## src/rtl/control_sequencer.sv

```systemverilog
`default_nettype none
// ============================================================================
//  Module      : control_sequencer
//  Description : Hardwired Mini SRC control unit. Runs the T0..T2 fetch with a
//                memory-ready handshake, latches the IR fields and sequences
//                the T3..T6 execute steps for ALU instructions, driving every
//                DataPath select/enable. Optional single-step mode is enabled
//                by defining CTRL_SINGLE_STEP_EN (adds the w_step input).
//  Revision    : 1.0 - initial release
// ============================================================================
module control_sequencer #(
  parameter int NREGS = 16,
  parameter int OPW   = 6
) (
  input  logic             w_clock,
  input  logic             w_clear,
  input  logic             w_run,
  input  logic             w_mem_rdy,
`ifdef CTRL_SINGLE_STEP_EN
  input  logic             w_step,
`endif
  input  logic [31:0]      ir,
  output logic             s_PC,
  output logic             s_Zlow,
  output logic             s_Zhigh,
  output logic             s_MDR,
  output logic             s_HI,
  output logic             s_LO,
  output logic             e_MAR,
  output logic             e_Z,
  output logic             e_PC,
  output logic             e_MDR,
  output logic             e_IR,
  output logic             e_Y,
  output logic             e_HI,
  output logic             e_LO,
  output logic             w_IncPC,
  output logic             w_read,
  output logic             e_alu,
  output logic [OPW-1:0]   opcode,
  output logic [NREGS-1:0] s_R,
  output logic [NREGS-1:0] e_R,
  output logic             halted
);

  typedef enum logic [3:0] {
    S_IDLE = 4'd0,
    S_T0   = 4'd1,
    S_T1   = 4'd2,
    S_T2   = 4'd3,
    S_T3   = 4'd4,
    S_T4   = 4'd5,
    S_T5   = 4'd6,
    S_T6   = 4'd7,
    S_HALT = 4'd8
  } state_t;

  localparam logic [NREGS-1:0] ONE_HOT_BASE = NREGS'(1);
  localparam logic [4:0]       OP_NOT  = 5'd4;
  localparam logic [4:0]       OP_MUL  = 5'd5;
  localparam logic [4:0]       OP_DIV  = 5'd6;
  localparam logic [4:0]       OP_NEG  = 5'd12;
  localparam logic [4:0]       OP_HALT = 5'd31;

  state_t     state_q, state_d;
  logic [4:0] op_q, op_d;
  logic [3:0] ra_q, ra_d;
  logic [3:0] rb_q, rb_d;
  logic [3:0] rc_q, rc_d;
  logic       t1_seen_q, t1_seen_d;   // set after the first T1 cycle so PC loads once
  logic       step_q, step_d;         // previous w_step level for edge detection

  logic is_alu, is_unary, is_muldiv;
  logic start_fetch;
  state_t done_state;

  // Low IR bits carry immediates this unit does not decode.
  logic unused_bits;
`ifdef CTRL_SINGLE_STEP_EN
  assign unused_bits = ^{ir[14:0], w_run};
`else
  assign unused_bits = ^ir[14:0];
`endif

  // State register and latched IR fields; cleared asynchronously.
  always_ff @(posedge w_clock or negedge w_clear) begin
    if (!w_clear) begin
      state_q   <= S_IDLE;
      op_q      <= '0;
      ra_q      <= '0;
      rb_q      <= '0;
      rc_q      <= '0;
      t1_seen_q <= 1'b0;
      step_q    <= 1'b0;
    end else begin
      state_q   <= state_d;
      op_q      <= op_d;
      ra_q      <= ra_d;
      rb_q      <= rb_d;
      rc_q      <= rc_d;
      t1_seen_q <= t1_seen_d;
      step_q    <= step_d;
    end
  end

  // Next-state, field capture and Moore output decode.
  always_comb begin
    state_d   = state_q;
    op_d      = op_q;
    ra_d      = ra_q;
    rb_d      = rb_q;
    rc_d      = rc_q;
    t1_seen_d = 1'b0;
    s_PC = 1'b0;  s_Zlow = 1'b0; s_Zhigh = 1'b0; s_MDR = 1'b0;
    s_HI = 1'b0;  s_LO   = 1'b0;
    e_MAR = 1'b0; e_Z = 1'b0; e_PC = 1'b0; e_MDR = 1'b0;
    e_IR  = 1'b0; e_Y = 1'b0; e_HI = 1'b0; e_LO  = 1'b0;
    w_IncPC = 1'b0; w_read = 1'b0; e_alu = 1'b0;
    opcode  = '0;
    s_R     = '0;
    e_R     = '0;
    halted  = 1'b0;

    // Opcodes 0..12 are real ALU operations; everything else but halt is a nop.
    is_alu    = (op_q <= OP_NEG);
    is_unary  = (op_q == OP_NOT) || (op_q == OP_NEG);
    is_muldiv = (op_q == OP_MUL) || (op_q == OP_DIV);

`ifdef CTRL_SINGLE_STEP_EN
    step_d      = w_step;
    start_fetch = w_step && !step_q;
    done_state  = S_IDLE;
`else
    step_d      = 1'b0;
    start_fetch = w_run;
    done_state  = w_run ? S_T0 : S_IDLE;
`endif

    case (state_q)
      S_IDLE: begin
        if (start_fetch) state_d = S_T0;
      end
      S_T0: begin
        s_PC = 1'b1; e_MAR = 1'b1; w_IncPC = 1'b1; e_Z = 1'b1;
        state_d = S_T1;
      end
      S_T1: begin
        s_Zlow = 1'b1; w_read = 1'b1; e_MDR = 1'b1;
        e_PC      = !t1_seen_q;
        t1_seen_d = 1'b1;
        if (w_mem_rdy) state_d = S_T2;
      end
      S_T2: begin
        s_MDR = 1'b1; e_IR = 1'b1;
        op_d = ir[31:27];
        ra_d = ir[26:23];
        rb_d = ir[22:19];
        rc_d = ir[18:15];
        state_d = S_T3;
      end
      S_T3: begin
        if (op_q == OP_HALT) begin
          state_d = S_HALT;
        end else if (is_alu) begin
          s_R = ONE_HOT_BASE << rb_q;
          e_Y = 1'b1;
          state_d = S_T4;
        end else begin
          state_d = done_state;
        end
      end
      S_T4: begin
        s_R    = ONE_HOT_BASE << (is_unary ? rb_q : rc_q);
        e_alu  = 1'b1;
        e_Z    = 1'b1;
        opcode = OPW'(op_q);
        state_d = S_T5;
      end
      S_T5: begin
        s_Zlow = 1'b1;
        if (is_muldiv) begin
          e_LO    = 1'b1;
          state_d = S_T6;
        end else begin
          e_R     = ONE_HOT_BASE << ra_q;
          state_d = done_state;
        end
      end
      S_T6: begin
        s_Zhigh = 1'b1; e_HI = 1'b1;
        state_d = done_state;
      end
      S_HALT: begin
        halted = 1'b1;
      end
      default: begin
        state_d = S_IDLE;
      end
    endcase
  end

endmodule
`default_nettype wire

```

## config.mk

```make
export PLATFORM = asap7
export DESIGN_NAME = control_sequencer
export DESIGN_NICKNAME = d
export VERILOG_FILES = /design/src/rtl/control_sequencer.sv
export SDC_FILE = /design/constraint.sdc
export NUM_CORES = 1
export LEC_CHECK = 0
export ABC_AREA = 1
export BUFFER_PORTS_ARGS = -buffer_cell BUFx2_ASAP7_75t_R
export CAP_MARGIN = 20
export CORE_ASPECT_RATIO = 1.25
export CORE_MARGIN = 1
export CORE_UTILIZATION = 40
export CORNER = BC
export DETAILED_ROUTE_END_ITERATION = 12
export HOLD_SLACK_MARGIN = 8.0
export PLACE_DENSITY_LB_ADDON = 0.3
export SETUP_SLACK_MARGIN = 20.0
export SLEW_MARGIN = 40
export SYNTH_ARGS = -nofsm -noshare
export SYNTH_HDL_FRONTEND = slang
export SYNTH_SLANG_ARGS = --single-unit
export TNS_END_PERCENT = 5
```

## constraint.sdc

```tcl
# times in ps, capacitances in fF
create_clock -name w_clock -period 190 [get_ports w_clock]
set_clock_uncertainty 5 [all_clocks]
set_input_delay 9.5 -clock w_clock [delete_from_list [all_inputs] [get_ports w_clock]]
set_output_delay 9.5 -clock w_clock [all_outputs]
set_load 2 [all_outputs]
```

**Word-level counts from Yosys, hierarchy flattened**

Cells that the tools add are included.
Widths: inputs -> output; s select.

- Bits in registers: 22
- Input bits: 36
- Output and inout bits: 56
- Logic and storage cells: 61

- $lt $le $gt $ge: 1
- Equality and inequality tests: 15
- Shift-type cells: 3
- Mux-type cells: 28
- Bitwise gates (word level): 1
- Reductions and logical operators: 7

Operators with widths:

| cell | count |
|---|---|
| $mux 16 | 4 |
| $shl 1x4->16 const A | 3 |
| $pmux 4 s9 | 1 |
| $pmux 16 s2 | 1 |
| $eq 4x3->1 const B | 4 |
| $mux 4 | 4 |
| $eq 5x3->1 const B | 3 |
| $mux 1 | 15 |
| $eq 4x2->1 const B | 2 |
| $mux 3 | 2 |
| $eq 5x4->1 const B | 1 |
| $eq 5x5->1 const B | 1 |
| $le 5x4->1 const B | 1 |
| $mux 5 | 1 |
| $eq 4x1->1 const B | 1 |
| $eq 4x4->1 const B | 1 |
| $logic_not 4->1 | 1 |
| $ne 2x2->1 const B | 2 |
| $reduce_or 2->1 | 2 |
| $reduce_and 3->1 | 1 |
| $logic_or 1x1->1 | 2 |
| $logic_not 1->1 | 1 |
| $not 1->1 | 1 |

**Logic depth before layout (Yosys ltp)**

Gate-level depths: netlist (run 1).

- Depth after elaboration: 5
- Gate-level depth with buffers: 9
- Gate-level depth less buffers: 7

**Worst setup path after synthesis (run 1)**

OpenSTA, ideal clock, no wires.

- Kind: register to output
- Start point: register op_q[0]
- End point: output port e_R[0]
- Arrival: 174.9 ps
- Required time: 175.5 ps
- Setup slack: 0.6 ps
- Stages on the path, launching flop included: 8
- Path buffers: 0
- Cells stage by stage: DFFASRHQNx1 -> NAND2x2 -> INVx4 -> NOR2x1 -> NAND2x1 -> INVx1 -> NOR2x1 -> AND2x2

- Cells in the longest elaborated chain, start to end: 4

Ends and longest elaborated chain:

| what | line | text |
|---|---|---|
| from (decl) | 66 | `logic [4:0] op_q, op_d;` |
| from (signal assigned) | 97 | `op_q <= op_d;` |
| $eq 5x3->1 | 127 | `is_muldiv = (op_q == OP_MUL) \|\| (op_q == OP_DIV);` |
| $logic_or 1x1->1 (*) | 127 |  |
| $mux 16 (*) | 181 | `if (is_muldiv) begin` |
| $mux 16 (*) | 139 | `case (state_q)` |
| to (decl) | 42 | `output logic [NREGS-1:0] e_R,` |

Every way passes the cells marked *; elsewhere a longest branch is shown, timed or not.

**Worst setup path after layout (run 1)**

- Start point: register op_q[2]
- End point: output port e_R[5]

The elaborated chain is that of the path after synthesis.

==> summary.txt, run 1 <==
outcome: finished with violations
failing checks: setup timing
Hold Path Class: in -> reg
power share of the sequential group: 0.209
Synth area leaders: DFFASRHQNx1, AND3x1, NOR2x1
# setup viols final: 45
Worst Setup Start Kind: register
FMAX: 4320 MHz
most numerous cell in the Yosys netlist: AND3x1
synthesized cell area: 30.3 µm²
Initial Util: 0.415
leak pwr: 28.5 nW
DRT Pass-1 Iters: 3
area grow syn2layout: 51.6%
Clock transition at path regs: 30 ps
DIE AREA: 115 µm²
final wirelength: 714 µm
number of diodes: 0
Avg WL per Cell: 1.47 µm
grt ovf: 0
CTS Sinks: 22
Yosys top cell area share: 0.275
Nets: 453
most instantiated cells after synthesis: AND3x1, NOR2x1, NAND2x1
DP HPWL: 569 µm
worst endpoint required time: 176 ps
largest net degree at the start of global routing: 23
vias in the first global route: 2865
share of cells above drive strength 1: 0.495
cells after synthesis: 258
maximum clock path buffer count: 2
Logic pwr share: 0.743
CTS Buf Count: 3
critical-path maximum fanout: 8
register area share after synthesis: 0.275
setup TNS: -1371 ps
Avg Inst Size Synth: 0.117 µm²
top_reg_cell synth: DFFASRHQNx1
Max Cap Violations: 0
fin crit share: 1.22
Power Density: 36500 nW/µm²
Clk Latency, worst-skew pair: 36 ps
first-pass GRT wire length: 1.22 mm
switching share of power: 0.516
WS Path Type: reg -> out
Top Ports: 92
multi-input logic area: 20.2 µm²
remaining antenna violation count: 0
Initial DRC Count: 44
vias per cell: 5.57
drc violations: 0
final hold vios: 0
Final min period: 232 ps
Final GP Congestion: 0.568
Final WS setup: -41.6 ps
Synthesis Warnings: 1
pins over their slew limit: 0
register area: 8.34 µm²
RSZ-0062 raised after global routing: yes
worst slew pin tran: 71.7 ps
slew margin rel.: 0.776
M4 routed WL: 37 µm
Int Power: 0.811 mW
worst vdd ir: 0.00821 V
core area: 73.0 µm²
H-tree depth: 1
leading area contributor after synthesis: DFFASRHQNx1
DR vias: 2707
M3 Wirelength: 410 µm
asr flop ratio synth: 1.00
GRT Util Overall: 0.0799
worst hold slack: 9.44 ps
Buffers on Ports: 73
Site Rows: 35
Root Buffer: BUFx2
Clk pwr share: 0.049
Filler Cell Count: 396
pre-CTS WS: -1.68 ps
Worst setup EP type: primary output
Synth Register Bits: 22
CTS tree: built
Arrival @ worst endpoint: 217 ps
switching power of the nets: 0.865 mW
M2 WL: 223 µm
Die Span Y: 11.7 µm
Synth cell types: 26
die width: 9.78 µm
## timing repair
| action | in CTS | in global routing |
|---|---|---|
| setup endpoints to repair | 56 | 72 |
| endpoints found under the hold margin | 40 | 0 |
| hold buffers | 45 | 0 |
| resized for setup | 68 | 3 |
| setup buffers | 4 | 0 |
| pin swaps | 21 | 12 |
## path summary, 6_finish.rpt
path | start | endpoint | slack (ps) | cells after the start
worst min register to register | rb_q[0] | rb_q[0] | 49 | 2
worst max register to register | op_q[2] | state_q[2] | 5 | 7
worst min-delay path | ir[25] | ra_q[2] | 9 | 5
worst max-delay path | op_q[2] | e_R[5] | -42 | 8
min in group asynchronous | w_clear | t1_seen_q | 17 | 5
max in group asynchronous | w_clear | rb_q[2] | 142 | 5
## layout by cell type, fill, tap and decap left out, drive strengths merged
cell type and n:
OR4 1, AO21 19, OR2 1, NAND3 12
TIEHI 22, TIELO 3, INV 31, AND3 35
NOR3 6, BUF 152, AOI21 8, NAND2 29
NOR2 36, OR3 1, DFFASRHQN 22, AND2 17
OA21 1, OAI21 20
## routing by layer
layer	track usage	share of wire	vias up
M7	0	0	-
M5	0.0302	0.062	0
M1	-	-	1117
M4	0.0172	0.052	56
M2	0.140	0.31	1418
M6	0	0	0
M3	0.195	0.57	116
## cells by family after synthesis
logic type / Yosys count / share of synthesized area
AOI/OAI and AO/OA: 48 / 0.166
buffers and inverters: 48 / 0.0977
DFF: 22 / 0.275
other: 2 / 0.00289
and+or+nand+nor: 138 / 0.458
## stage by stage
| stage | utilization | instance area (µm²) | power (mW) | instances |
|---|---|---|---|---|
| after floorplan | - | 31.6 | 1.24 | 281 |
| after global placement | 0.546 | 39.8 | 1.46 | 433 |
| after detailed placement | 0.546 | 39.8 | 1.47 | 433 |
| after CTS | 0.627 | 45.7 | 1.67 | 486 |
| after global routing | 0.629 | 45.9 | 1.74 | 486 |
| final | 0.629 | 45.9 | 1.68 | 486 |
## registers in the layout (all words and copies together) (netlist names)
| name | flops |
|---|---|
| rb_q | 4 |
| state_q | 4 |
| ra_q | 4 |
| op_q | 5 |
| t1_seen_q | 1 |
| rc_q | 4 |
## cell type report
cell class / count / share of cell area
Inverter: 30 / 0.0340
Clock inverter: 1 / 0.00159
Tie cell: 25 / 0.0238
Clock buffer: 3 / 0.00476
Sequential cell: 22 / 0.182
Timing Repair Buffer: 149 / 0.270
Tap cell: 70 / 0.0445
Multi-Input combinational cell: 186 / 0.440
## worst max-delay path, stage by stage (launching register included)
cell         delay (ps)
DFFASRHQNx1          55
INVx2                12
NAND2x2              24
NOR2x2               17
NAND2x2              14
AND2x2               20
NAND3x1              11
NOR2x1                9
BUFx2                16
## power by group through the flow
stage          sequential (mW)  combinational, mW  clock [mW]
2_1_floorplan            0.362              0.880           0
3_3_place_gp             0.357               1.10           0
3_5_place_dp             0.359               1.11           0
4_1_cts                  0.350               1.24      0.0819
5_1_grt                  0.356               1.30      0.0853
6_report                 0.350               1.24      0.0816
(Power assumes the default switching activity.)
==> run 2, diff against run 1 <==
==> constraint.sdc (replaced) <==
# times in ps, capacitances in fF
create_clock -name w_clock -period 190 [get_ports w_clock]
set_clock_uncertainty 5 [all_clocks]
set_input_delay 19 -clock w_clock [delete_from_list [all_inputs] [get_ports w_clock]]
set_output_delay 19 -clock w_clock [all_outputs]
set_load 2 [all_outputs]
==> summary.txt, run 2 (synthesized netlist as in run 1, its figures left out) <==
CTS tree: built
RSZ-0062 raised after global routing: yes
Max Cap Violations: 0
Hold Path Class: in -> reg
vias per cell: 5.40
CTS Sinks: 22
CP most frequent cell: NAND2x2
Power Total: 1.71 mW
Top Ports: 92
fin crit share: 1.27
worst vdd ir: 0.00889 V
Power Density: 37900 nW/µm²
H-tree depth: 1
placed inst area: 40.6 µm²
pins over their slew limit: 0
remaining antenna violation count: 0
Die Span Y: 11.7 µm
FMAX: 4160 MHz
final hold vios: 0
critical-path maximum fanout: 8
switching share of power: 0.500
vias in the first global route: 2636
GRT Util Overall: 0.0724
switching power of the nets: 0.856 mW
crit path cell chain: INVx2 > NAND2x2 > OA21x2 > NOR2x1 > NAND2x2 > OAI21x1 > BUFx3
area grow syn2layout: 49.2%
leak pwr: 28.1 nW
grt ovf: 0
slowest CP cell: DFFASRHQNx1
DIE AREA: 115 µm²
final wirelength: 666 µm
most frequent cells in the layout: BUFx2, BUFx3, AND3x1
drc violations: 0
Site Rows: 35
setup TNS: -1601 ps
Initial DRC Count: 45
post-route cell area: 45.2 µm²
share of cells above drive strength 1: 0.480
Root Buffer: BUFx2
pre-CTS WS: -10.1 ps
largest net degree at the start of global routing: 23
Final min period: 240 ps
Avg WL per Cell: 1.41 µm
Final WS setup: -50.5 ps
worst slew pin tran: 74.9 ps
Final GP Congestion: 0.571
CTS Buf Count: 3
failing checks: setup timing
first-pass GRT wire length: 1.12 mm
Clk pwr share: 0.057
# setup viols final: 47
Clk Latency, worst-skew pair: 35 ps
Largest stage delay, worst path: 55 ps
slew margin rel.: 0.766
WS Path Type: reg -> out
Finished Core Util: 0.619
Most flops, register: op_q
Buffers on Ports: 73
DR vias: 2561
maximum clock path buffer count: 2
number of diodes: 0
worst endpoint required time: 166 ps
outcome: finished with violations
Largest register FFs: 5
DP HPWL: 561 µm
Buf+Inv Stages, Crit Path: 2
Nets: 441
Clock transition at path regs: 27 ps
delay-heaviest family, CP: simple AND/OR/NAND/NOR gates
Worst Setup Start Kind: register
power share of the sequential group: 0.202
Initial Util: 0.415
die width: 9.78 µm
Arrival @ worst endpoint: 216 ps
DRT Pass-1 Iters: 4
core area: 73.0 µm²
Worst setup EP type: primary output
Logic pwr share: 0.741
Int Power: 0.857 mW
-- run 2: cell types whose count changed in the layout (fill, tap and decap cells not counted), sizes merged --
cell and change:
INV -1, BUF -11
-- run 2: worst paths after layout --
check	start	to	slack, ps	depth (start not counted)
worst max-delay path	op_q[2]	s_R[8]	-50	7
worst min-delay path	ir[23]	ra_q[0]	9	4
worst max register to register	op_q[2]	state_q[0]	6	8
worst min register to register	rb_q[0]	rb_q[0]	50	2
max in group asynchronous	w_clear	rb_q[2]	142	4
min in group asynchronous	w_clear	t1_seen_q	17	4
-- run 2: layout make-up --
cell class | instances | area, µm²
clock buffers | 4 | 0.394
tie cells | 25 | 1.09
fillers | 425 | 27.8
repair buffers | 137 | 11.5
inverters | 30 | 1.56
flip-flops and latches | 22 | 8.34
well taps | 70 | 2.04
multi-input cells | 186 | 20.2
-- run 2: tightest hold or removal path: stages --
cell and delay (ps):
BUFx2 10, BUFx2 12, AND3x1 10, AO21x1 12
-- run 2: repair_timing --
item / 4_1_cts / 5_1_grt
pin swaps: 16 / 13
resized for setup: 55 / 10
setup endpoints to repair: 68 / 70
hold buffers: 25 / 3
setup buffers: 0 / 2
endpoints found under the hold margin: 40 / 3
-- run 2: per-layer routing --
layer,global-route usage,share of wire,routed length (µm),vias up
M4,0.0179,0.057,38,50
M2,0.130,0.32,216,1313
M6,0,0,0,0
M5,0.0250,0.056,37,0
M3,0.174,0.56,374,104
M7,0,0,0,-
M1,-,-,-,1094
-- run 2: through the flow --
step | hold slack [ps] | instances
final | 9.16 | 474
after floorplan | -2.90 | 281
after global routing | 8.03 | 474
after global placement | 25.0 | 440
after detailed placement | 25.5 | 440
after CTS | 8.49 | 469
-- run 2: power by group through the flow --
stage               clock network (mW)  registers [mW]  logic [mW]
finish                          0.0976           0.346        1.27
global route                     0.103           0.351        1.32
CTS                             0.0987           0.346        1.24
detailed placement                   0           0.352        1.16
global placement                     0           0.351        1.15
floorplan                            0           0.362       0.880
